[config.mk]
export PLATFORM = ihp-sg13g2
export DESIGN_NAME = pipe_hazard_ctrl_flat
export DESIGN_NICKNAME = d
export VERILOG_FILES = /design/src/rtl/pipe_hazard_ctrl_pkg.sv /design/src/rtl/pipe_hazard_ctrl_if.sv /design/src/rtl/pipe_hazard_ctrl_load_use_detect.sv /design/src/rtl/pipe_hazard_ctrl.sv /design/src/flat_wrapper.sv
export SDC_FILE = /design/constraint.sdc
export NUM_CORES = 1
export LEC_CHECK = 0
export ABC_AREA = 1
export ABC_CLOCK_PERIOD_IN_PS = 800
export BUFFER_PORTS_ARGS = -buffer_cell sg13g2_buf_2
export CAP_MARGIN = 10
export CORE_AREA = 20 20 83 86
export DETAILED_ROUTE_END_ITERATION = 8
export DIE_AREA = 0 0 103 106
export GPL_ROUTABILITY_DRIVEN = 0
export PLACE_DENSITY_LB_ADDON = 0.2
export SETUP_SLACK_MARGIN = 0.02
export SYNTH_ARGS = -nofsm -noshare
export SYNTH_HDL_FRONTEND = slang
export SYNTH_SLANG_ARGS = --single-unit
[constraint.sdc]
create_clock -name clk -period 0.8 [get_ports clk]
set_input_delay 0.08 -clock clk [delete_from_list [all_inputs] [get_ports clk]]
set_output_delay 0.08 -clock clk [all_outputs]
set_load 0.05 [all_outputs]
[src/rtl/pipe_hazard_ctrl_pkg.sv]
// Shared definitions for the pipeline hazard controller: register-index width,
// interrupt vector, drain counter width and the interrupt-sequencing FSM states.
package pipe_ctrl_pkg;

  localparam int REG_ID_W    = 4;
  localparam int DRAIN_CNT_W = 4;   // holds DRAIN_CYCLES-1 for DRAIN_CYCLES in 1..15
  localparam int PERF_CNT_W  = 16;  // width of the optional performance counters

  localparam logic [31:0] IRQ_VECTOR = 32'h0000_0010;

  typedef enum logic [1:0] {
    RUN    = 2'd0,
    DRAIN  = 2'd1,
    INJECT = 2'd2,
    ISR    = 2'd3
  } state_e;

endpackage

[src/rtl/pipe_hazard_ctrl_if.sv]
// Pipeline <-> hazard controller signal bundle. The master side is the datapath,
// the slave side is the controller. Performance counter signals exist only when
// PIPE_HAZARD_PERF_EN is defined.
interface pipe_hazard_ctrl_if;
  import pipe_ctrl_pkg::*;

  logic [REG_ID_W-1:0] id_rs1;
  logic [REG_ID_W-1:0] id_rs2;
  logic                id_rs1_used;
  logic                id_rs2_used;
  logic [REG_ID_W-1:0] ex_reg_dst;
  logic                ex_reg_wr;
  logic                ex_load;
  logic                ex_redirect;
  logic                ex_returni;
  logic                mem_busy;
  logic                irq_req;

  logic pc_stall;
  logic stall_if_id;
  logic stall_id_ex;
  logic stall_ex_mem;
  logic flush_if_id;
  logic flush_id_ex;
  logic flush_mem_wb;
  logic irq_inject;
  logic irq_ack;
  logic in_isr;

`ifdef PIPE_HAZARD_PERF_EN
  logic                  perf_clr;
  logic [PERF_CNT_W-1:0] perf_stall_cnt;
  logic [PERF_CNT_W-1:0] perf_flush_cnt;
  logic [PERF_CNT_W-1:0] perf_irq_cnt;
`endif

  modport master (
    output id_rs1, id_rs2, id_rs1_used, id_rs2_used, ex_reg_dst, ex_reg_wr,
           ex_load, ex_redirect, ex_returni, mem_busy, irq_req,
`ifdef PIPE_HAZARD_PERF_EN
    output perf_clr,
    input  perf_stall_cnt, perf_flush_cnt, perf_irq_cnt,
`endif
    input  pc_stall, stall_if_id, stall_id_ex, stall_ex_mem, flush_if_id,
           flush_id_ex, flush_mem_wb, irq_inject, irq_ack, in_isr
  );

  modport slave (
    input  id_rs1, id_rs2, id_rs1_used, id_rs2_used, ex_reg_dst, ex_reg_wr,
           ex_load, ex_redirect, ex_returni, mem_busy, irq_req,
`ifdef PIPE_HAZARD_PERF_EN
    input  perf_clr,
    output perf_stall_cnt, perf_flush_cnt, perf_irq_cnt,
`endif
    output pc_stall, stall_if_id, stall_id_ex, stall_ex_mem, flush_if_id,
           flush_id_ex, flush_mem_wb, irq_inject, irq_ack, in_isr
  );

endinterface

[src/rtl/pipe_hazard_ctrl_load_use_detect.sv]
// Combinational load-use compare: the load in EX targets a register the ID
// instruction actually reads. Register 0 is never a real destination.
module load_use_detect
  import pipe_ctrl_pkg::*;
(
  input  logic [REG_ID_W-1:0] i_id_rs1,
  input  logic [REG_ID_W-1:0] i_id_rs2,
  input  logic                i_id_rs1_used,
  input  logic                i_id_rs2_used,
  input  logic [REG_ID_W-1:0] i_ex_reg_dst,
  input  logic                i_ex_reg_wr,
  input  logic                i_ex_load,
  output logic                o_hazard
);

  logic w_dst_valid;
  logic w_rs1_hit;
  logic w_rs2_hit;

  assign w_dst_valid = i_ex_load & i_ex_reg_wr & (i_ex_reg_dst != {REG_ID_W{1'b0}});
  assign w_rs1_hit   = i_id_rs1_used & (i_id_rs1 == i_ex_reg_dst);
  assign w_rs2_hit   = i_id_rs2_used & (i_id_rs2 == i_ex_reg_dst);
  assign o_hazard    = w_dst_valid & (w_rs1_hit | w_rs2_hit);

endmodule

[src/rtl/pipe_hazard_ctrl.sv]
// Central stall/flush controller for the 5-stage pipeline with interrupt entry
// sequencing (RUN -> DRAIN -> INJECT -> ISR). Outputs are combinational from the
// registered FSM state and the current inputs. Optional performance counters are
// built when PIPE_HAZARD_PERF_EN is defined.
module pipe_hazard_ctrl
  import pipe_ctrl_pkg::*;
#(
  parameter int DRAIN_CYCLES = 3
`ifdef PIPE_HAZARD_PERF_EN
  , parameter int CNT_W = PERF_CNT_W
`endif
)(
  input logic               clk,
  input logic               rst_n,
  pipe_hazard_ctrl_if.slave bus
);

  state_e                 r_state;
  state_e                 w_state_nxt;
  logic [DRAIN_CNT_W-1:0] r_drain_cnt;
  logic [DRAIN_CNT_W-1:0] w_drain_cnt_nxt;

  logic w_load_use;
  logic w_pc_stall, w_stall_if_id, w_stall_id_ex, w_stall_ex_mem;
  logic w_flush_if_id, w_flush_id_ex, w_flush_mem_wb;
  logic w_irq_inject, w_irq_ack, w_in_isr;

  load_use_detect u_load_use_detect (
    .i_id_rs1      (bus.id_rs1),
    .i_id_rs2      (bus.id_rs2),
    .i_id_rs1_used (bus.id_rs1_used),
    .i_id_rs2_used (bus.id_rs2_used),
    .i_ex_reg_dst  (bus.ex_reg_dst),
    .i_ex_reg_wr   (bus.ex_reg_wr),
    .i_ex_load     (bus.ex_load),
    .o_hazard      (w_load_use)
  );

  // FSM state and drain counter registers
  always_ff @(posedge clk or negedge rst_n) begin
    if (!rst_n) begin
      r_state     <= RUN;
      r_drain_cnt <= {DRAIN_CNT_W{1'b0}};
    end else begin
      r_state     <= w_state_nxt;
      r_drain_cnt <= w_drain_cnt_nxt;
    end
  end

  // Next-state logic; a memory wait freezes the sequencer entirely
  always_comb begin
    w_state_nxt     = r_state;
    w_drain_cnt_nxt = r_drain_cnt;
    if (bus.mem_busy) begin
      w_state_nxt     = r_state;
      w_drain_cnt_nxt = r_drain_cnt;
    end else begin
      case (r_state)
        RUN: begin
          // in_isr is 0 in RUN, so only the redirect can block entry
          if (bus.irq_req && !bus.ex_redirect) begin
            w_state_nxt     = DRAIN;
            w_drain_cnt_nxt = DRAIN_CNT_W'(DRAIN_CYCLES - 1);
          end else begin
            w_state_nxt = RUN;
          end
        end
        DRAIN: begin
          // A redirect aborts so its target becomes the interrupt return point
          if (bus.ex_redirect || !bus.irq_req) begin
            w_state_nxt = RUN;
          end else if (r_drain_cnt == {DRAIN_CNT_W{1'b0}}) begin
            w_state_nxt = INJECT;
          end else begin
            w_drain_cnt_nxt = r_drain_cnt - DRAIN_CNT_W'(1);
          end
        end
        INJECT: begin
          w_state_nxt = ISR;
        end
        ISR: begin
          if (bus.ex_returni) begin
            w_state_nxt = RUN;
          end else begin
            w_state_nxt = ISR;
          end
        end
        default: begin
          w_state_nxt     = RUN;
          w_drain_cnt_nxt = {DRAIN_CNT_W{1'b0}};
        end
      endcase
    end
  end

  // Output logic: memory wait > redirect > drain/load-use
  always_comb begin
    w_pc_stall     = 1'b0;
    w_stall_if_id  = 1'b0;
    w_stall_id_ex  = 1'b0;
    w_stall_ex_mem = 1'b0;
    w_flush_if_id  = 1'b0;
    w_flush_id_ex  = 1'b0;
    w_flush_mem_wb = 1'b0;
    w_irq_inject   = (r_state == INJECT);
    w_irq_ack      = (r_state == INJECT) & ~bus.mem_busy;
    w_in_isr       = (r_state == ISR);
    if (bus.mem_busy) begin
      w_pc_stall     = 1'b1;
      w_stall_if_id  = 1'b1;
      w_stall_id_ex  = 1'b1;
      w_stall_ex_mem = 1'b1;
      w_flush_mem_wb = 1'b1;
    end else if (bus.ex_redirect) begin
      // ID holds a wrong-path instruction, so any load-use is moot
      w_flush_if_id = 1'b1;
      w_flush_id_ex = 1'b1;
    end else if (r_state == DRAIN) begin
      // PC is already held; a load-use only needs its bubble into EX
      w_pc_stall    = 1'b1;
      w_flush_if_id = 1'b1;
      w_flush_id_ex = w_load_use;
    end else if (w_load_use) begin
      w_pc_stall    = 1'b1;
      w_stall_if_id = 1'b1;
      w_flush_id_ex = 1'b1;
    end else begin
      w_pc_stall = 1'b0;
    end
  end

  // All outputs are forced low while reset is asserted
  assign bus.pc_stall     = w_pc_stall     & rst_n;
  assign bus.stall_if_id  = w_stall_if_id  & rst_n;
  assign bus.stall_id_ex  = w_stall_id_ex  & rst_n;
  assign bus.stall_ex_mem = w_stall_ex_mem & rst_n;
  assign bus.flush_if_id  = w_flush_if_id  & rst_n;
  assign bus.flush_id_ex  = w_flush_id_ex  & rst_n;
  assign bus.flush_mem_wb = w_flush_mem_wb & rst_n;
  assign bus.irq_inject   = w_irq_inject   & rst_n;
  assign bus.irq_ack      = w_irq_ack      & rst_n;
  assign bus.in_isr       = w_in_isr       & rst_n;

`ifdef PIPE_HAZARD_PERF_EN
  logic [CNT_W-1:0] r_perf_stall_cnt;
  logic [CNT_W-1:0] r_perf_flush_cnt;
  logic [CNT_W-1:0] r_perf_irq_cnt;

  // Saturating event counters with synchronous clear
  always_ff @(posedge clk or negedge rst_n) begin
    if (!rst_n) begin
      r_perf_stall_cnt <= {CNT_W{1'b0}};
      r_perf_flush_cnt <= {CNT_W{1'b0}};
      r_perf_irq_cnt   <= {CNT_W{1'b0}};
    end else if (bus.perf_clr) begin
      r_perf_stall_cnt <= {CNT_W{1'b0}};
      r_perf_flush_cnt <= {CNT_W{1'b0}};
      r_perf_irq_cnt   <= {CNT_W{1'b0}};
    end else begin
      if (w_pc_stall && (r_perf_stall_cnt != {CNT_W{1'b1}})) begin
        r_perf_stall_cnt <= r_perf_stall_cnt + CNT_W'(1);
      end
      if (w_flush_id_ex && (r_perf_flush_cnt != {CNT_W{1'b1}})) begin
        r_perf_flush_cnt <= r_perf_flush_cnt + CNT_W'(1);
      end
      if (w_irq_ack && (r_perf_irq_cnt != {CNT_W{1'b1}})) begin
        r_perf_irq_cnt <= r_perf_irq_cnt + CNT_W'(1);
      end
    end
  end

  assign bus.perf_stall_cnt = r_perf_stall_cnt;
  assign bus.perf_flush_cnt = r_perf_flush_cnt;
  assign bus.perf_irq_cnt   = r_perf_irq_cnt;
`endif

endmodule

[src/flat_wrapper.sv]
// flat-port wrapper written by rule: the top's interface ports become plain ports
module pipe_hazard_ctrl_flat import pipe_ctrl_pkg::*;
#(
  parameter int DRAIN_CYCLES = 3

)
  (clk, rst_n, bus_id_rs1, bus_id_rs2, bus_id_rs1_used, bus_id_rs2_used, bus_ex_reg_dst, bus_ex_reg_wr, bus_ex_load, bus_ex_redirect, bus_ex_returni, bus_mem_busy, bus_irq_req, bus_pc_stall, bus_stall_if_id, bus_stall_id_ex, bus_stall_ex_mem, bus_flush_if_id, bus_flush_id_ex, bus_flush_mem_wb, bus_irq_inject, bus_irq_ack, bus_in_isr);
  pipe_hazard_ctrl_if bus_i ();
  input logic clk;
  input logic rst_n;
  input wire logic [$bits(bus_i.id_rs1)-1:0] bus_id_rs1;
  input wire logic [$bits(bus_i.id_rs2)-1:0] bus_id_rs2;
  input wire logic [$bits(bus_i.id_rs1_used)-1:0] bus_id_rs1_used;
  input wire logic [$bits(bus_i.id_rs2_used)-1:0] bus_id_rs2_used;
  input wire logic [$bits(bus_i.ex_reg_dst)-1:0] bus_ex_reg_dst;
  input wire logic [$bits(bus_i.ex_reg_wr)-1:0] bus_ex_reg_wr;
  input wire logic [$bits(bus_i.ex_load)-1:0] bus_ex_load;
  input wire logic [$bits(bus_i.ex_redirect)-1:0] bus_ex_redirect;
  input wire logic [$bits(bus_i.ex_returni)-1:0] bus_ex_returni;
  input wire logic [$bits(bus_i.mem_busy)-1:0] bus_mem_busy;
  input wire logic [$bits(bus_i.irq_req)-1:0] bus_irq_req;
  output wire logic [$bits(bus_i.pc_stall)-1:0] bus_pc_stall;
  output wire logic [$bits(bus_i.stall_if_id)-1:0] bus_stall_if_id;
  output wire logic [$bits(bus_i.stall_id_ex)-1:0] bus_stall_id_ex;
  output wire logic [$bits(bus_i.stall_ex_mem)-1:0] bus_stall_ex_mem;
  output wire logic [$bits(bus_i.flush_if_id)-1:0] bus_flush_if_id;
  output wire logic [$bits(bus_i.flush_id_ex)-1:0] bus_flush_id_ex;
  output wire logic [$bits(bus_i.flush_mem_wb)-1:0] bus_flush_mem_wb;
  output wire logic [$bits(bus_i.irq_inject)-1:0] bus_irq_inject;
  output wire logic [$bits(bus_i.irq_ack)-1:0] bus_irq_ack;
  output wire logic [$bits(bus_i.in_isr)-1:0] bus_in_isr;
  assign bus_i.id_rs1 = bus_id_rs1;
  assign bus_i.id_rs2 = bus_id_rs2;
  assign bus_i.id_rs1_used = bus_id_rs1_used;
  assign bus_i.id_rs2_used = bus_id_rs2_used;
  assign bus_i.ex_reg_dst = bus_ex_reg_dst;
  assign bus_i.ex_reg_wr = bus_ex_reg_wr;
  assign bus_i.ex_load = bus_ex_load;
  assign bus_i.ex_redirect = bus_ex_redirect;
  assign bus_i.ex_returni = bus_ex_returni;
  assign bus_i.mem_busy = bus_mem_busy;
  assign bus_i.irq_req = bus_irq_req;
  assign bus_pc_stall = bus_i.pc_stall;
  assign bus_stall_if_id = bus_i.stall_if_id;
  assign bus_stall_id_ex = bus_i.stall_id_ex;
  assign bus_stall_ex_mem = bus_i.stall_ex_mem;
  assign bus_flush_if_id = bus_i.flush_if_id;
  assign bus_flush_id_ex = bus_i.flush_id_ex;
  assign bus_flush_mem_wb = bus_i.flush_mem_wb;
  assign bus_irq_inject = bus_i.irq_inject;
  assign bus_irq_ack = bus_i.irq_ack;
  assign bus_in_isr = bus_i.in_isr;
  pipe_hazard_ctrl #(.DRAIN_CYCLES(DRAIN_CYCLES)) u_core (.clk(clk), .rst_n(rst_n), .bus(bus_i));
endmodule
[ihp-sg13g2_excerpts/config.mk]
# Some lines of ihp-sg13g2/config.mk
# The design's config.mk overrides what is set with ?=.
export DONT_USE_CELLS += \
sg13g2_lgcp_1 \
sg13g2_sighold \
sg13g2_slgcp_1 \
sg13g2_dfrbp_2
export IO_PLACER_V ?= Metal2
export IO_PLACER_H ?= Metal3
export CORE_MARGIN ?= 17.5
export PLACE_DENSITY ?= 0.65
export MIN_ROUTING_LAYER    ?= Metal2
export MAX_ROUTING_LAYER    ?= Metal5
[ihp-sg13g2_excerpts/tech.lef]
# Some lines of ihp-sg13g2/lef/sg13g2_tech.lef
LAYER Metal2
  TYPE ROUTING ;
  DIRECTION VERTICAL ;
  PITCH 0.48 ;
  WIDTH 0.20 ;
END Metal2
LAYER Metal3
  TYPE ROUTING ;
  DIRECTION HORIZONTAL ;
  PITCH 0.42 ;
  WIDTH 0.20 ;
END Metal3
LAYER Metal4
  TYPE ROUTING ;
  DIRECTION VERTICAL ;
  PITCH 0.48 ;
  WIDTH 0.20 ;
END Metal4
LAYER Metal5
  TYPE ROUTING ;
  DIRECTION HORIZONTAL ;
  PITCH 0.42 ;
  WIDTH 0.20 ;
END Metal5
# Some lines of ihp-sg13g2/lef/sg13g2_stdcell.lef
SITE CoreSite
  CLASS CORE ;
  SIZE 0.48 BY 3.78 ;
END CoreSite
[ihp-sg13g2_excerpts/setRC.tcl]
# Some lines of ihp-sg13g2/setRC.tcl
# Resistance in kohm and capacitance in pF, per um of wire. Final timing uses extracted values instead.
set_layer_rc -layer Metal2 -resistance 2.53519E-03 -capacitance 1.69121E-04
set_layer_rc -layer Metal3 -resistance 1.54329E-03 -capacitance 1.82832E-04
set_layer_rc -layer Metal4 -resistance 6.31424E-04 -capacitance 1.66454E-04
set_layer_rc -layer Metal5 -resistance 6.84051E-04 -capacitance 8.57431E-05
set_wire_rc -signal -resistance 2.07259E-03 -capacitance 1.73072E-04
set_wire_rc -clock -resistance 2.48603E-03 -capacitance 1.44812E-04
[ihp-sg13g2_excerpts/cells.lib]
/* Parts of the Liberty data used for synthesis and timing (excerpt, values as in the source).
   Cells: for some kinds of gate, the type with the most total area after synthesis of run 1. It
   also covers part of the worst setup path after layout of run 1. Delay tables are given for some
   arcs of that path, cut to the rows and columns near its slews and loads. Further tables are
   examples, with their first few index points only. Everything else is left out. */
/* ihp-sg13g2/lib/sg13g2_stdcell_typ_1p20V_25C.lib */
library (sg13g2_stdcell_typ_1p20V_25C) {
  delay_model : table_lookup;
  capacitive_load_unit (1,pf);
  leakage_power_unit : "1pW";
  time_unit : "1ns";
  voltage_unit : "1V";
  input_threshold_pct_fall : 50;
  input_threshold_pct_rise : 50;
  nom_temperature : 25;
  nom_voltage : 1.2;
  output_threshold_pct_fall : 50;
  output_threshold_pct_rise : 50;
  slew_lower_threshold_pct_fall : 20;
  slew_lower_threshold_pct_rise : 20;
  slew_upper_threshold_pct_fall : 80;
  slew_upper_threshold_pct_rise : 80;
  operating_conditions (sg13g2_stdcell_typ_1p20V_25C) {
    process : 1;
    temperature : 25;
    voltage : 1.2;
  }
  power_lut_template (POWER_7x7ds1) {
    variable_1 : input_transition_time;
    variable_2 : total_output_net_capacitance;
  }
  lu_table_template (TIMING_DELAY_7x7ds1) {
    variable_1 : input_net_transition;
    variable_2 : total_output_net_capacitance;
  }
  power_lut_template (passive_POWER_7x1ds1) {
    variable_1 : input_transition_time;
  }
  cell (sg13g2_buf_4) {
    area : 14.5152;
    pin (X) {
      direction : "output";
      function : "A";
      timing () {
        related_pin : "A";
        timing_sense : positive_unate;
        timing_type : combinational;
        cell_rise (TIMING_DELAY_7x7ds1) {
          index_1 ("0.0186, 0.0966, 0.174");
          index_2 ("0.001, 0.0936");
          values ( \
            "0.0708627, 0.146472", \
            "0.112562, 0.189354", \
            "0.142069, 0.221334" \
          );
        }
      }
    }
    pin (A) {
      direction : "input";
      capacitance : 0.00370215;
    }
  }
  cell (sg13g2_dfrbpq_1) {
    area : 48.9888;
    cell_leakage_power : 510.516;
    pin (Q) {
      direction : "output";
      function : "IQ";
    }
    pin (CLK) {
      direction : "input";
      capacitance : 0.00276968;
      internal_power () {
        rise_power (passive_POWER_7x1ds1) {
          index_1 ("0.0186, 0.0966, 0.174");
          values ( \
            "0.0110468, 0.0106605, 0.0106869" \
          );
        }
      }
    }
    pin (D) {
      direction : "input";
      capacitance : 0.00141962;
    }
    pin (RESET_B) {
      direction : "input";
      capacitance : 0.00508666;
    }
    ff (IQ,IQN) {
      clear : "RESET_B'";
      clocked_on : "CLK";
      next_state : "D";
    }
  }
  cell (sg13g2_dfrbpq_2) {
    area : 50.8032;
    pin (Q) {
      direction : "output";
      function : "IQ";
      timing () {
        related_pin : "CLK";
        timing_sense : non_unate;
        timing_type : rising_edge;
        cell_rise (TIMING_DELAY_7x7ds1) {
          index_1 ("0.0186, 0.0966, 0.174");
          index_2 ("0.001, 0.0468, 0.078");
          values ( \
            "0.167479, 0.239245, 0.282804", \
            "0.205028, 0.276785, 0.320311", \
            "0.230715, 0.302456, 0.345941" \
          );
        }
      }
    }
    pin (CLK) {
      direction : "input";
      capacitance : 0.00277906;
    }
    pin (D) {
      direction : "input";
      capacitance : 0.00142328;
    }
    pin (RESET_B) {
      direction : "input";
      capacitance : 0.00513072;
    }
    ff (IQ,IQN) {
      clear : "RESET_B'";
      clocked_on : "CLK";
      next_state : "D";
    }
  }
  cell (sg13g2_inv_2) {
    area : 7.2576;
    pin (Y) {
      direction : "output";
      function : "!(A)";
      timing () {
        related_pin : "A";
        timing_sense : negative_unate;
        timing_type : combinational;
        cell_fall (TIMING_DELAY_7x7ds1) {
          index_1 ("0.0186, 0.0966, 0.174");
          index_2 ("0.001, 0.0468");
          values ( \
            "0.0173028, 0.0716669", \
            "0.0342181, 0.117249", \
            "0.0429622, 0.15119" \
          );
        }
      }
    }
    pin (A) {
      direction : "input";
      capacitance : 0.00567488;
    }
  }
  cell (sg13g2_nand2_2) {
    area : 10.8864;
    cell_leakage_power : 160.595;
    pin (Y) {
      direction : "output";
      function : "!(A*B)";
      timing () {
        related_pin : "B";
        timing_sense : negative_unate;
        timing_type : combinational;
        cell_rise (TIMING_DELAY_7x7ds1) {
          index_1 ("0.0186, 0.0966");
          index_2 ("0.001, 0.0468, 0.078");
          values ( \
            "0.0246127, 0.0903247, 0.133784", \
            "0.0487727, 0.133504, 0.17829" \
          );
        }
      }
      internal_power () {
        related_pin : "B";
        rise_power (POWER_7x7ds1) {
          index_1 ("0.0186, 0.0966");
          index_2 ("0.001, 0.0468");
          values ( \
            "0.0038376, 0.00416932", \
            "0.00355756, 0.00389618" \
          );
        }
      }
    }
    pin (A) {
      direction : "input";
      capacitance : 0.00559162;
    }
    pin (B) {
      direction : "input";
      capacitance : 0.00571313;
    }
  }
  cell (sg13g2_nor2_1) {
    area : 7.2576;
    cell_leakage_power : 82.9235;
    pin (Y) {
      direction : "output";
      function : "!(A+B)";
    }
    pin (A) {
      direction : "input";
      capacitance : 0.00304068;
    }
    pin (B) {
      direction : "input";
      capacitance : 0.00291906;
    }
  }
  cell (sg13g2_nor2_2) {
    area : 10.8864;
    pin (Y) {
      direction : "output";
      function : "!(A+B)";
      timing () {
        related_pin : "B";
        timing_sense : negative_unate;
        timing_type : combinational;
        cell_rise (TIMING_DELAY_7x7ds1) {
          index_1 ("0.0186, 0.0966, 0.174");
          index_2 ("0.001, 0.0234, 0.039");
          values ( \
            "0.0310609, 0.0993172, 0.144975", \
            "0.0515849, 0.133242, 0.179925", \
            "0.062146, 0.161613, 0.212425" \
          );
        }
      }
    }
    pin (A) {
      direction : "input";
      capacitance : 0.00580332;
    }
    pin (B) {
      direction : "input";
      capacitance : 0.00560432;
    }
  }
  cell (sg13g2_o21ai_1) {
    area : 9.072;
    pin (Y) {
      direction : "output";
      function : "!((A1+A2)*B1)";
      timing () {
        related_pin : "A1";
        timing_sense : negative_unate;
        timing_type : combinational;
        cell_rise (TIMING_DELAY_7x7ds1) {
          index_1 ("0.0186, 0.0966");
          index_2 ("0.001, 0.0234");
          values ( \
            "0.0668415, 0.223627", \
            "0.0953483, 0.256032" \
          );
        }
      }
    }
    pin (A1) {
      direction : "input";
      capacitance : 0.00337155;
    }
    pin (A2) {
      direction : "input";
      capacitance : 0.0033406;
    }
    pin (B1) {
      direction : "input";
      capacitance : 0.00320963;
    }
  }
}
Word level (Yosys, flattened, before mapping):

Index checks and enable logic that the tools add are counted.

* register bits after elaboration: 6
* bits in latches: 0
* bits in writable memories: 0
* bits in read-only memories: 0
* bits of input ports: 22
* output and inout bits: 10
* word-level logic and storage cells: 61
* memories: 0

* add/subtract/negate cells: 1
* multipliers: 0
* divide/modulo/power cells: 0
* $lt $le $gt $ge: 0
* equal/unequal tests: 9
* shifts and indexed selects: 0
* muxes and demuxes: 23
* bitwise gates (word level): 16
* reductions and logical operators: 10

Operators with widths (number)
* $mux 1: 15
* $and 1x1->1: 14
* $mux 4: 3
* $eq 4x4->1: 2
* $pmux 2 s4: 1
* $pmux 4 s2: 1
* $mux 2: 3
* $reduce_and 5->1: 1
* $eq 2x2->1 const B: 2
* $logic_not 4->1: 1
* $ne 2x2->1 const B: 2
* $reduce_bool 4->1: 1
* $sub 4x1->4 const B: 1
* $ne 3x1->1 const B: 1
* $eq 2x1->1 const B: 1
* $logic_not 1->1: 2
* $logic_not 2->1: 1
* $ne 2x1->1 const B: 1
* $reduce_and 2->1: 1
* $reduce_bool 2->1: 1
* $logic_and 1x1->1: 1
* $logic_or 1x1->1: 1
* $not 1->1: 1
* $or 1x1->1: 1

Depth between registers and ports, before layout:

Gate-level depths: netlist of run 1.

* depth in word-level cells: 9
* depth in mapped cells: 10
* depth with buffers taken out: 10

By module:

A second synthesis of run 1 with hierarchy kept.

* cell total of the unflattened synthesis: 104
* area, all modules: 1095.9 sq um

Modules (own cells, without submodules)
* pipe_hazard_ctrl: times used 1, cells each 74, area each 827.4 sq um, seq. area each 293.9 sq um
* load_use_detect: times used 1, cells each 30, area each 268.5 sq um, seq. area each 0.0 sq um

Worst setup path after synthesis of run 1:

Ideal clock, no wire load.

* kind: reg-to-output
* from: register u_core.r_state[1]
* to: output bus_irq_ack
* arrival: 1.257 ns
* slack: -0.537 ns
* cell stages (with the launch flop): 4
* path buffers: 0
* cell sequence: dfrbpq_1 > inv_2 > nor3_1 > nor2b_1

* word-level cells in the longest chain between the ends: 3

RTL lines
* from (decl): line pipe_hazard_ctrl.sv:18 `state_e r_state;`
* from (signal assigned): line pipe_hazard_ctrl.sv:45 `r_state <= w_state_nxt;`
* $eq 2x2->1: line pipe_hazard_ctrl.sv:106 `w_irq_ack = (r_state == INJECT) & ~bus.mem_busy;`
* $and 1x1->1: line pipe_hazard_ctrl.sv:106
* $and 1x1->1: line pipe_hazard_ctrl.sv:141 `assign bus.irq_ack = w_irq_ack & rst_n;`
* to (decl): line flat_wrapper.sv:30 `output wire logic [$bits(bus_i.irq_ack)-1:0] bus_irq_ack;`

No other way between the ends.

Worst setup path after layout of run 1:

* from: register u_core.r_state[1]
* to: output bus_stall_if_id

* word-level cells in the longest chain between the ends: 5

RTL lines
* $eq 2x1->1: line pipe_hazard_ctrl.sv:118 `end else if (r_state == DRAIN) begin`
* $mux 1: line pipe_hazard_ctrl.sv:118
* $mux 1: line pipe_hazard_ctrl.sv:114 `end else if (bus.ex_redirect) begin`
* $mux 1: line pipe_hazard_ctrl.sv:108 `if (bus.mem_busy) begin`
* $and 1x1->1: line pipe_hazard_ctrl.sv:134 `assign bus.stall_if_id = w_stall_if_id & rst_n;`
* to (decl): line flat_wrapper.sv:23 `output wire logic [$bits(bus_i.stall_if_id)-1:0] bus_stall_if_id;`

No other way between the ends.

The excerpt's cells in the synthesized netlist of run 1:

Instances and area
* dfrbpq_1: number 6, total area 293.9 sq um
* nand2_2: number 9, total area 98.0 sq um
* nor2_1: number 11, total area 79.8 sq um
* o21ai_1: number 7, total area 63.5 sq um
* inv_2: number 2, total area 14.5 sq um
* nor2_2: number 1, total area 10.9 sq um
* types not in the excerpt (15): number 47, total area 439.1 sq um
* total: number 83, total area 999.7 sq um

Cell delays on the worst setup path of the routed design of run 1:

Loads are pin plus wire capacitance. Wire resistance can move a delay away from a plain table lookup.

* kind: reg-to-output
* launch clock arrival: 0.1401 ns

Arcs
* dfrbpq_2: pins CLK->Q, transitions rise->rise, wire delay to the input 0.0000 ns, input transition 0.0357 ns, output load 0.0177 pF, arc delay 0.2018 ns, output arrival 0.3419 ns
* inv_4: pins A->Y, transitions rise->fall, wire delay to the input 0.0004 ns, input transition 0.0487 ns, output load 0.0090 pF, arc delay 0.0281 ns, output arrival 0.3704 ns
* nand2_2: pins B->Y, transitions fall->rise, wire delay to the input 0.0001 ns, input transition 0.0179 ns, output load 0.0145 pF, arc delay 0.0437 ns, output arrival 0.4141 ns
* inv_2: pins A->Y, transitions rise->fall, wire delay to the input 0.0002 ns, input transition 0.0414 ns, output load 0.0090 pF, arc delay 0.0332 ns, output arrival 0.4475 ns
* nor2_2: pins B->Y, transitions fall->rise, wire delay to the input 0.0000 ns, input transition 0.0229 ns, output load 0.0120 pF, arc delay 0.0659 ns, output arrival 0.5134 ns
* nand2_2: pins A->Y, transitions rise->fall, wire delay to the input 0.0001 ns, input transition 0.0659 ns, output load 0.0040 pF, arc delay 0.0478 ns, output arrival 0.5614 ns
* o21ai_1: pins A1->Y, transitions fall->rise, wire delay to the input 0.0000 ns, input transition 0.0331 ns, output load 0.0051 pF, arc delay 0.1008 ns, output arrival 0.6623 ns
* buf_4: pins A->X, transitions rise->rise, wire delay to the input 0.0000 ns, input transition 0.0889 ns, output load 0.0544 pF, arc delay 0.1520 ns, output arrival 0.8143 ns

* arrival: 0.8153 ns
* required time: 0.7200 ns
* slack: -0.0953 ns

==> results by group, run 1 <==
Placed design
  – Placed Cells: 123
  – Post-place instance area: 0.00137 mm2
  – IO buf count: 31
  – Placed wire-length estimate: 2210 um

Critical path
  – Worst Path Arrival: 0.82 ns
  – CP dominant cell by count: nand2_2
  – Max FO, Critical Path: 3
  – Startpoint types: flip-flop
  – WP data required: 0.72 ns
  – CP Capture Type: primary output
  – Type of the worst setup path: reg -> out
  – Critical-path top delay cell: dfrbpq_2
  – Worst path cell trace: inv_4 -> nand2_2 -> inv_2 -> nor2_2 -> nand2_2 -> o21ai_1 -> buf_4
  – R2R cell count: 5
  – Top Family by Delay on Critical Path: buffers and inverters
  – Worst path max stage delay: 0.20 ns
  – Crit path buffers/inverters: 3
  – WP depth: 7

Floorplanning
  – N_taps: 0
  – Chip height: 106 um
  – CORE AREA: 0.00377 mm2
  – Die span in x: 103 um
  – Initial core utilization: 26.5%
  – IO Pins: 32
  – Row cnt: 16
  – DIE AREA: 0.0109 mm2

Finish
  – Reg area: 301 um2
  – Non-Filler Instances: 137
  – Final Net Count: 160
  – Share of layout cells above drive strength 1: 51.8%
  – Multi-input gate area: 688 um2
  – Layout fillers: 260
  – Area Overhead vs Synth: 70.4%
  – Final instance area: 0.00170 mm2
  – # diodes: 0

Timing
  – Slew headroom: 95.0%
  – Final Hold Viols: 0
  – RSZ-0062 raised after global routing: yes
  – Clock Skews: 0.00513 ns
  – Pins over their fanout limit: 0
  – Final worst slack: -0.0953 ns
  – Fmax: 1.12 GHz
  – Max Slew Vio Count: 0
  – Final Setup Violations: 6
  – Slew at the pin with the worst max-slew slack: 0.126 ns
  – Min Tclk post-route: 0.895 ns
  – Fin crit share: 112%

Route
  – Via count: 626
  – Antenna viol nets, final: 0
  – DRC violations left: 0
  – Routed Wire Length: 2660 um
  – WL/cell: 19.4 um
  – Iteration-0 DRC count of the detailed router: 33
  – Vias per inst: 4.57
  – DRT Pass-1 Iters: 4

Outcome
  – Status: complete, but fails checks
  – Failing checks: negative setup slack

Clock network
  – Worst-Skew Late Latency: 0.15 ns
  – Clock Tree Buf Depth: 2
  – Cts bufs inserted: 3
  – Clock-pin slew on the worst setup and hold paths: 0.04 ns
  – H-tree level count: 1
  – Clk sinks: 6
  – CTS tree: done
  – Hold buffers post-CTS: 0
  – CTS Root Cell: buf_2

Synth
  – Mapped Area: 1000 um2
  – Seq cells post-synth: 6
  – Mapped Cells: 83
  – Syn Nets: 105
  – Sequential fraction of the synthesis area: 29.4%
  – Mean Syn Cell Area: 12.0 um2
  – YS warnings: 1
  – Library cells used by synthesis: 21

Global route
  – Initial antenna violation count: 0
  – Gr usage total: 3.38%
  – Vias in the first global route: 681
  – Global route overflow: 0
  – Largest net degree at the start of global routing: 7
  – Global-route wire length before repair: 4070 um

Power
  – Logic pwr share: 42.5%
  – Psw: 385 uW
  – Internal Power: 905 uW
  – Clock power frac: 12.0%
  – Switching part of the total: 29.8%
  – PwrDens: 757 mW/mm2
  – VDD IR max: 1690 uV
  – Total Power: 1.29 mW
  – Reg power frac: 45.5%
  – Leakage: 138 nW

Hold path
  – Worst Hold Class: in -> async

Job
  – Max-cap viol count: 0
cells in the final DEF, fill, tap and decap left out:
cell type and count:
dfrbpq_2 4, nand2_2 11, a21o_1 2, inv_2 4, buf_1 20, nor3_1 1
nand3_1 3, buf_2 23, a21oi_2 2, xnor2_1 3, nand2_1 7, o21ai_1 7
inv_1 6, nor2_2 5, nand2b_1 4, nor2_1 7, xor2_1 3, dfrbpq_1 2
nor4_2 1, nor3_2 4, buf_8 11, inv_4 1, buf_4 2, a21oi_1 1
nor2b_2 3
what timing repair did:
item / in CTS / in global routing
gates cloned: 0 / 0
gates resized for setup: 16 / 18
endpoints found under the setup margin: 6 / 13
setup buffers: 4 / 8
pin swaps: 7 / 18
sequential cells by signal, summed over array words and instances (netlist names):
name / count
u_core.r_drain_cnt: 4
u_core.r_state: 2
worst reg2reg max path: cells and delay by family, from the launching register on:
| kind | cells | stage delay, ns |
|---|---|---|
| flip-flops | 1 | 0.19 |
| buffers and inverters | 1 | 0.08 |
| AND/OR/NAND/NOR | 3 | 0.33 |
| AO/OA/AOI/OAI | 1 | 0.09 |
logic make-up after synthesis:
| family | count (synthesis) | synth area share (%) |
|---|---|---|
| simple gates | 46 | 41.9 |
| buf+inv | 13 | 7.80 |
| compound gates | 12 | 12.2 |
| xor+xnor | 6 | 8.71 |
| flops | 6 | 29.4 |
final timing paths:
kind | from | to | slack (ns)
worst max-delay path | u_core.r_state[1]$_DFFE_PN0P_ | bus_stall_if_id | -0.1
worst min-delay path | rst_n | u_core.r_drain_cnt[1]$_DFFE_PN0P_ | 0.14
worst max register to register | u_core.r_drain_cnt[0]$_DFFE_PN0P_ | u_core.r_drain_cnt[0]$_DFFE_PN0P_ | 0
worst min register to register | u_core.r_drain_cnt[3]$_DFFE_PN0P_ | u_core.r_drain_cnt[3]$_DFFE_PN0P_ | 0.30
max in group asynchronous | rst_n | u_core.r_drain_cnt[3]$_DFFE_PN0P_ | 0.48
min in group clk | bus_mem_busy | u_core.r_state[0]$_DFFE_PN0P_ | 0.20
cell usage after synthesis:
master    number  area share [%]
nor2_1        11             8.0
inv_1          9             4.9
nand2_1        9             6.5
nand2_2        9             9.8
o21ai_1        7             6.4
dfrbpq_1       6              29
nand2b_1       4             3.6
nand3_1        3             2.7
nor3_1         3             2.7
xnor2_1        3             4.4
xor2_1         3             4.4
a21o_1         2             2.5
a21oi_1        2             1.8
buf_1          2             1.5
inv_2          2             1.5
nor2b_1        2             1.8
nor3_2         2             3.3
a21oi_2        1             1.5
nor2_2         1             1.1
nor2b_2        1             1.3
nor4_1         1             1.1
through the flow:
step                      util, %  TNS, ns  hold WS [ns]  worst slack (ns)
after floorplan                 -   -0.294         0.177            -0.117
after global placement       36.3   -0.268         0.283           -0.0918
after detailed placement     36.3   -0.268         0.284            -0.100
after CTS                    41.2   -0.423         0.136            -0.108
after global routing         45.1   -0.794         0.131            -0.165
final                        45.1   -0.337         0.137           -0.0953
routing by layer:
layer / track usage, % / wire, um / part of all wire [%] / vias to the layer above
Metal4: 0 / 6 / 0.23 / 0
Metal5: 0 / 0 / 0 / -
Metal3: 5.07 / 1060 / 40 / 2
Metal1: - / - / - / 375
Metal2: 9.06 / 1590 / 60 / 249
power by group through the flow:
stage	Sequential, mW	Clock [mW]	Combinational (mW)
final	0.587	0.155	0.548
after global routing	0.598	0.171	0.598
after CTS	0.583	0.157	0.493
after detailed placement	0.590	0	0.418
after global placement	0.592	0	0.412
after floorplan	0.584	0	0.272
final cells by class:
class                           count  area share, %
Clock buffer                        4           2.02
Multi-Input combinational cell     64           40.4
Timing Repair Buffer               52           35.7
Inverter                           11           4.26
Sequential cell                     6           17.7
Power figures use the tool's default switching activity.
==> inputs of run 2 (changes only) <==
--- a/constraint.sdc
+++ b/constraint.sdc
@@ -3,2 +3,2 @@
 set_output_delay 0.08 -clock clk [all_outputs]
-set_load 0.05 [all_outputs]
+set_load 0.1 [all_outputs]
==> results by group, run 2 (synthesis results as in run 1) <==
Power
  – Logic pwr share: 49.6% (was 42.5%)
  – Psw: 462 uW (was 385 uW)
  – Reg power frac: 40.0% (was 45.5%)
  – Switching part of the total: 31.8% (was 29.8%)
  – Internal Power: 992 uW (was 905 uW)
  – VDD IR max: 2470 uV (was 1690 uV)
  – Leakage: 131 nW (was 138 nW)
  – Clock power frac: 10.5% (was 12.0%)
  – PwrDens: 711 mW/mm2 (was 757 mW/mm2)

Clock network
  – Cts bufs inserted: 3 (unchanged)
  – H-tree level count: 1 (unchanged)
  – Worst-Skew Late Latency: 0.14 ns (was 0.15 ns)
  – CTS tree: done (unchanged)
  – CTS Root Cell: buf_2 (unchanged)
  – Clock-pin slew on the worst setup and hold paths: 0.03 ns (was 0.04 ns)
  – Clk sinks: 6 (unchanged)
  – Clock Tree Buf Depth: 2 (unchanged)
  – Hold buffers post-CTS: 0 (unchanged)

Finish
  – Layout fillers: 221 (was 260)
  – Biggest register: u_core.r_drain_cnt (unchanged)
  – Regs by FF count: u_core.r_drain_cnt: 4 flops, u_core.r_state: 2 flops (unchanged)
  – Final Net Count: 163 (was 160)
  – # diodes: 0 (unchanged)
  – Largest register FFs: 4 (unchanged)
  – Area Overhead vs Synth: 105% (was 70.4%)
  – Multi-input gate area: 695 um2 (was 688 um2)
  – Most frequent cells in the layout: buf_2, buf_1, nand2_2, buf_16 (was buf_2, buf_1, nand2_2, buf_8)
  – Share of layout cells above drive strength 1: 56.4% (was 51.8%)
  – Final instance area: 0.00205 mm2 (was 0.00170 mm2)
  – Most common cell after layout, fill and taps aside: buf_2 (unchanged)
  – Reg area: 298 um2 (was 301 um2)

Timing
  – Setup TNS Final: -0.532 ns (was -0.337 ns)
  – Fin crit share: 115% (was 112%)
  – Slew at the pin with the worst max-slew slack: 0.159 ns (was 0.126 ns)
  – Fmax: 1.09 GHz (was 1.12 GHz)
  – Max Slew Vio Count: 0 (unchanged)
  – Final Hold Viols: 0 (unchanged)
  – Hold Slack: 0.176 ns (was 0.137 ns)
  – Pins over their fanout limit: 0 (unchanged)
  – RSZ-0062 raised after global routing: yes (unchanged)
  – Min Tclk post-route: 0.917 ns (was 0.895 ns)
  – Final Setup Violations: 11 (was 6)
  – Slew headroom: 93.7% (was 95.0%)
  – Clock Skews: 0.00481 ns (was 0.00513 ns)
  – Final worst slack: -0.117 ns (was -0.0953 ns)

Critical path
  – Worst path max stage delay: 0.21 ns (was 0.20 ns)
  – WP data required: 0.72 ns (about the same)
  – R2R cell count: 5 (unchanged)
  – RR Endpoint: u_core.r_drain_cnt[0]$_DFFE_PN0P_ (unchanged)
  – Worst path cell trace: inv_4 -> nand2_2 -> inv_2 -> nor2_2 -> nand2_2 -> o21ai_1 -> buf_2 -> buf_16 (was inv_4 -> nand2_2 -> inv_2 -> nor2_2 -> nand2_2 -> o21ai_1 -> buf_4)
  – Critical Path Sink: bus_stall_if_id (unchanged)
  – CP Launch Point: u_core.r_state[1]$_DFFE_PN0P_ (unchanged)
  – Reg-to-reg slack, setup: -0.02 ns (was 0 ns)
  – Worst Path Arrival: 0.84 ns (was 0.82 ns)
  – CP dominant cell by count: nand2_2 (unchanged)
  – Startpoint types: flip-flop (unchanged)
  – Critical-path top delay cell: dfrbpq_2 (unchanged)
  – Type of the worst setup path: reg -> out (unchanged)
  – CP Capture Type: primary output (unchanged)
  – Max FO, Critical Path: 2 (was 3)
  – Reg2reg start: u_core.r_state[1]$_DFFE_PN0P_ (was u_core.r_drain_cnt[0]$_DFFE_PN0P_)

Placed design
  – Post-place instance area: 0.00178 mm2 (was 0.00137 mm2)
  – Placed wire-length estimate: 2210 um (about the same)
  – IO buf count: 31 (unchanged)

Route
  – WL Metal3: 1180 um (was 1060 um)
  – Metal4 routed WL: 0 um (was 6 um)
  – DRC violations left: 0 (unchanged)
  – Vias per inst: 4.57 (about the same)
  – WL/cell: 18.7 um (was 19.4 um)
  – Via count: 640 (was 626)
  – DRT Pass-1 Iters: 2 (was 4)
  – Metal2 wire length: 1440 um (was 1590 um)
  – Routed Wire Length: 2620 um (was 2660 um)
  – Iteration-0 DRC count of the detailed router: 34 (was 33)
  – Antenna viol nets, final: 0 (unchanged)

Global route
  – Initial antenna violation count: 0 (unchanged)
  – Global route overflow: 0 (unchanged)
  – Largest net degree at the start of global routing: 7 (unchanged)
  – Gr usage total: 3.49% (was 3.38%)
  – Global-route wire length before repair: 4180 um (was 4070 um)
  – Vias in the first global route: 697 (was 681)

Outcome
  – Failing checks: negative setup slack (unchanged)
  – Status: complete, but fails checks (unchanged)

Floorplanning
  – Die span in x: 103 um (unchanged)
  – CORE AREA: 0.00377 mm2 (unchanged)
  – IO Pins: 32 (unchanged)
  – Chip height: 106 um (unchanged)
  – Initial core utilization: 26.5% (unchanged)
  – DIE AREA: 0.0109 mm2 (unchanged)
  – N_taps: 0 (unchanged)
  – Row cnt: 16 (unchanged)

Hold path
  – Worst Hold Class: in -> reg (was in -> async)

Job
  – Max-cap viol count: 0 (unchanged)
[run 2: changes by cell type in the layout (fill, tap and decap cells not counted), moves of 4 or more]
cell and delta:
buf_1 -4, buf_16 +11, buf_2 +4, buf_8 -6
[run 2: through the flow]
stage,setup slack (ns),cells,utilization (%),power [mW]
finish,-0.117,140,54.2,1.46
global placement,-0.116,128,47.3,1.22
detailed placement,-0.126,128,47.3,1.23
floorplan,-0.534,83,-,0.927
CTS,-0.121,138,52.2,1.43
global route,-0.182,140,54.2,1.53
[run 2: power groups by stage]
stage          sequential, mW  combinational [mW]  clock (mW)
2_1_floorplan           0.584               0.343           0
3_3_place_gp            0.591               0.631           0
3_5_place_dp            0.592               0.634           0
4_1_cts                 0.582               0.698       0.153
5_1_grt                 0.590               0.770       0.167
6_report                0.581               0.721       0.153
[run 2: layer usage]
layer | global-route usage [%] | share of wire, % | vias to the layer above
Metal5 | 0 | 0 | -
Metal4 | 0 | 0 | 0
Metal3 | 5.60 | 45 | 0
Metal2 | 8.83 | 55 | 262
Metal1 | - | - | 378
[run 2: worst max-delay path: cells and delay by family (launching register included)]
| family | cells | cell delay, ns |
|---|---|---|
| AO/OA/AOI/OAI | 1 | 0.09 |
| buffers and inverters | 4 | 0.26 |
| flip-flops | 1 | 0.21 |
| AND/OR/NAND/NOR | 3 | 0.14 |
[run 2: how the worst min path moves through the flow]
stage / slack [ns] / start / endpoint / cells after the start
final: 0.18 / bus_ex_returni / u_core.r_state[1]$_DFFE_PN0P_ / 3
after global routing: 0.20 / bus_ex_returni / u_core.r_state[1]$_DFFE_PN0P_ / 3
after CTS: 0.18 / bus_ex_returni / u_core.r_state[1]$_DFFE_PN0P_ / 3
after detailed placement: 0.28 / u_core.r_drain_cnt[3]$_DFFE_PN0P_ / u_core.r_drain_cnt[3]$_DFFE_PN0P_ / 2
after global placement: 0.28 / u_core.r_drain_cnt[3]$_DFFE_PN0P_ / u_core.r_drain_cnt[3]$_DFFE_PN0P_ / 2
after floorplan: 0.18 / rst_n / u_core.r_drain_cnt[0]$_DFFE_PN0P_ / 0
[run 2: cell type report]
cell class / count / share of cell area (%)
Inverter: 11 / 3.72
Multi-Input combinational cell: 64 / 34.0
Sequential cell: 6 / 14.5
Clock buffer: 4 / 1.68
Timing Repair Buffer: 55 / 46.1
[run 2: repair_timing]
action                                  4_1_cts  5_1_grt
gates resized for setup                      15       11
pin swaps                                    11        9
setup buffers                                 6        4
endpoints found under the setup margin        8       13
==> inputs of run 3 (changes only) <==
- ABC_CLOCK_PERIOD_IN_PS: 800 -> 1200
- SLEW_MARGIN: unset -> 20
- clock period: 0.8 -> 1.2 ns (I/O delays scaled with it)
==> results by group, run 3 (synthesis results as in run 1) <==
Power
  – VDD IR max: 2640 uV (was 2470 uV)
  – Internal Power: 524 uW (was 992 uW)
  – Psw: 272 uW (was 462 uW)
  – Switching part of the total: 34.2% (was 31.8%)
  – Logic pwr share: 37.2% (was 49.6%)
  – Reg power frac: 49.6% (was 40.0%)
  – Clock power frac: 13.2% (was 10.5%)
  – Leakage: 157 nW (was 131 nW)
  – PwrDens: 590 mW/mm2 (was 711 mW/mm2)

Route
  – Routed Wire Length: 2370 um (was 2620 um)
  – Vias per inst: 4.78 (was 4.57)
  – Antenna viol nets, final: 0 (unchanged)
  – DRT Pass-1 Iters: 3 (was 2)
  – Metal2 wire length: 1250 um (was 1440 um)
  – DRC violations left: 0 (unchanged)
  – Via count: 559 (was 640)
  – Metal4 routed WL: 0 um (unchanged)
  – Iteration-0 DRC count of the detailed router: 20 (was 34)
  – WL Metal3: 1120 um (was 1180 um)
  – WL/cell: 20.3 um (was 18.7 um)

Global route
  – Vias in the first global route: 639 (was 697)
  – Global-route wire length before repair: 3770 um (was 4180 um)
  – Global route overflow: 0 (unchanged)
  – Gr usage total: 3.18% (was 3.49%)
  – Initial antenna violation count: 0 (unchanged)
  – Largest net degree at the start of global routing: 7 (unchanged)

Timing
  – Clock Skews: 0.00297 ns (was 0.00481 ns)
  – Fin crit share: 88.5%
  – Slew headroom: 91.3% (was 93.7%)
  – Min Tclk post-route: 1.06 ns
  – Fmax: 0.942 GHz
  – RSZ-0062 raised after global routing: no (was yes)
  – Max Slew Vio Count: 0 (unchanged)
  – Final Hold Viols: 0 (unchanged)
  – Slew at the pin with the worst max-slew slack: 0.219 ns (was 0.159 ns)
  – Final Setup Violations: 0 (was 11)
  – Pins over their fanout limit: 0 (unchanged)
  – Setup TNS Final: 0 ns (was -0.532 ns)
  – Hold Slack: 0.211 ns (was 0.176 ns)

Finish
  – Largest register FFs: 4 (unchanged)
  – Most common cell after layout, fill and taps aside: buf_2 (unchanged)
  – Final Net Count: 140 (was 163)
  – # diodes: 0 (unchanged)
  – Area Overhead vs Synth: 35.0% (was 105%)
  – Biggest register: u_core.r_drain_cnt (unchanged)
  – Most frequent cells in the layout: buf_2, nor2_1, nand2_1, inv_1, nand2_2 (was buf_2, buf_1, nand2_2, buf_16)
  – Util after Layout: 35.8% (was 54.2%)
  – Regs by FF count: u_core.r_drain_cnt: 4 flops, u_core.r_state: 2 flops (unchanged)
  – Share of layout cells above drive strength 1: 47.9% (was 56.4%)

Clock network
  – Clock Tree Buf Depth: 2 (unchanged)
  – H-tree level count: 1 (unchanged)
  – Clock-pin slew on the worst setup and hold paths: 0.04 ns (was 0.03 ns)
  – CTS tree: done (unchanged)
  – CTS Root Cell: buf_2 (unchanged)
  – Cts bufs inserted: 3 (unchanged)
  – Worst-Skew Late Latency: 0.15 ns (was 0.14 ns)
  – Post-CTS Setup Inserts: 0 (was 6)
  – Clk sinks: 6 (unchanged)

Hold path
  – Hold path startpoint: bus_ex_returni (unchanged)
  – Hold path cells: 3 (unchanged)
  – Hold Path Sink: u_core.r_state[1]$_DFFE_PN0P_ (unchanged)
  – Worst Hold Class: in -> reg (unchanged)

Critical path
  – RR Endpoint: u_core.r_drain_cnt[0]$_DFFE_PN0P_ (unchanged)
  – Critical-path top delay cell: dfrbpq_2 (unchanged)
  – R2R cell count: 5 (unchanged)
  – Top Family by Delay on Critical Path: buffers and inverters (unchanged)
  – Crit path buffers/inverters: 3 (was 4)
  – Worst path max stage delay: 0.22 ns (was 0.21 ns)
  – WP data required: 1.08 ns (was 0.72 ns)
  – CP Launch Point: u_core.r_state[1]$_DFFE_PN0P_ (unchanged)
  – Reg-to-reg slack, setup: 0.39 ns (was -0.02 ns)
  – Worst Path Arrival: 0.94 ns (was 0.84 ns)
  – Max FO, Critical Path: 5 (was 2)
  – Reg2reg start: u_core.r_drain_cnt[0]$_DFFE_PN0P_ (was u_core.r_state[1]$_DFFE_PN0P_)
  – Startpoint types: flip-flop (unchanged)
  – CP Capture Type: primary output (unchanged)
  – Type of the worst setup path: reg -> out (unchanged)
  – Worst path cell trace: inv_4 -> nand2_2 -> inv_1 -> nor2_2 -> nand2_1 -> o21ai_1 -> buf_8 (was inv_4 -> nand2_2 -> inv_2 -> nor2_2 -> nand2_2 -> o21ai_1 -> buf_2 -> buf_16)

Floorplanning
  – Initial core utilization: 26.5% (unchanged)
  – CORE AREA: 0.00377 mm2 (unchanged)
  – Chip height: 106 um (unchanged)
  – N_taps: 0 (unchanged)
  – DIE AREA: 0.0109 mm2 (unchanged)
  – Row cnt: 16 (unchanged)
  – Die span in x: 103 um (unchanged)
  – IO Pins: 32 (unchanged)

Outcome
  – Status: finished, final reports clean (was complete, but fails checks)

Job
  – Max-cap viol count: 0 (unchanged)

Placed design
  – Placed wire-length estimate: 2080 um (was 2210 um)
  – IO buf count: 31 (unchanged)
-- run 3: cell types whose count changed in the layout (fill, tap and decap cells not counted), sizes merged --
cell,previous run,this run
buf,59,36
-- run 3: per-layer routing --
metal	part of all wire (%)	up-vias	GRT usage [%]
Metal1	-	332	-
Metal2	53	227	7.77
Metal3	47	0	5.30
Metal4	0	0	0
Metal5	0	-	0
-- run 3: power by group through the flow --
stage	Sequential (mW)	Clock, mW	Combinational (mW)
floorplan	0.390	0	0.225
global placement	0.399	0	0.293
detailed placement	0.400	0	0.294
CTS	0.397	0.109	0.295
global route	0.401	0.117	0.323
finish	0.395	0.105	0.296
-- run 3: layout make-up --
cell class | count | area, um2
timing repair buffer | 32 | 303
multi-input combinational | 64 | 648
clock buffer | 4 | 34.5
inverter | 11 | 67.1
fill | 265 | 2420
sequential | 6 | 298
-- run 3: how the worst max path moves through the flow --
stage               depth (start not counted)  slack (ns)         endpoint
detailed placement                          8        0.15  bus_stall_if_id
global placement                            8        0.16  bus_stall_if_id
CTS                                         7        0.06  bus_stall_if_id
global route                                7        0.04  bus_stall_if_id
finish                                      7        0.14  bus_stall_if_id
floorplan                                   3       -0.17      bus_irq_ack
-- run 3: tightest hold or removal path, cell delays in order --
cell,delay [ns]
buf_2,0.05
a21o_1,0.11
o21ai_1,0.04
-- run 3: timing repair --
action                     4_1_cts  5_1_grt
hold buffers                     0        0
resized for setup                0        3
setup endpoints to repair        0        1
-- run 3: stage by stage --
step           power [mW]  cells  area (um2)  setup WS [ns]
6_report            0.796    117        1350          0.138
5_1_grt             0.841    117        1350         0.0369
4_1_cts             0.801    117        1330         0.0622
3_5_place_dp        0.695    113        1300          0.147
3_3_place_gp        0.692    113        1300          0.155
2_1_floorplan       0.615     83        1020         -0.174
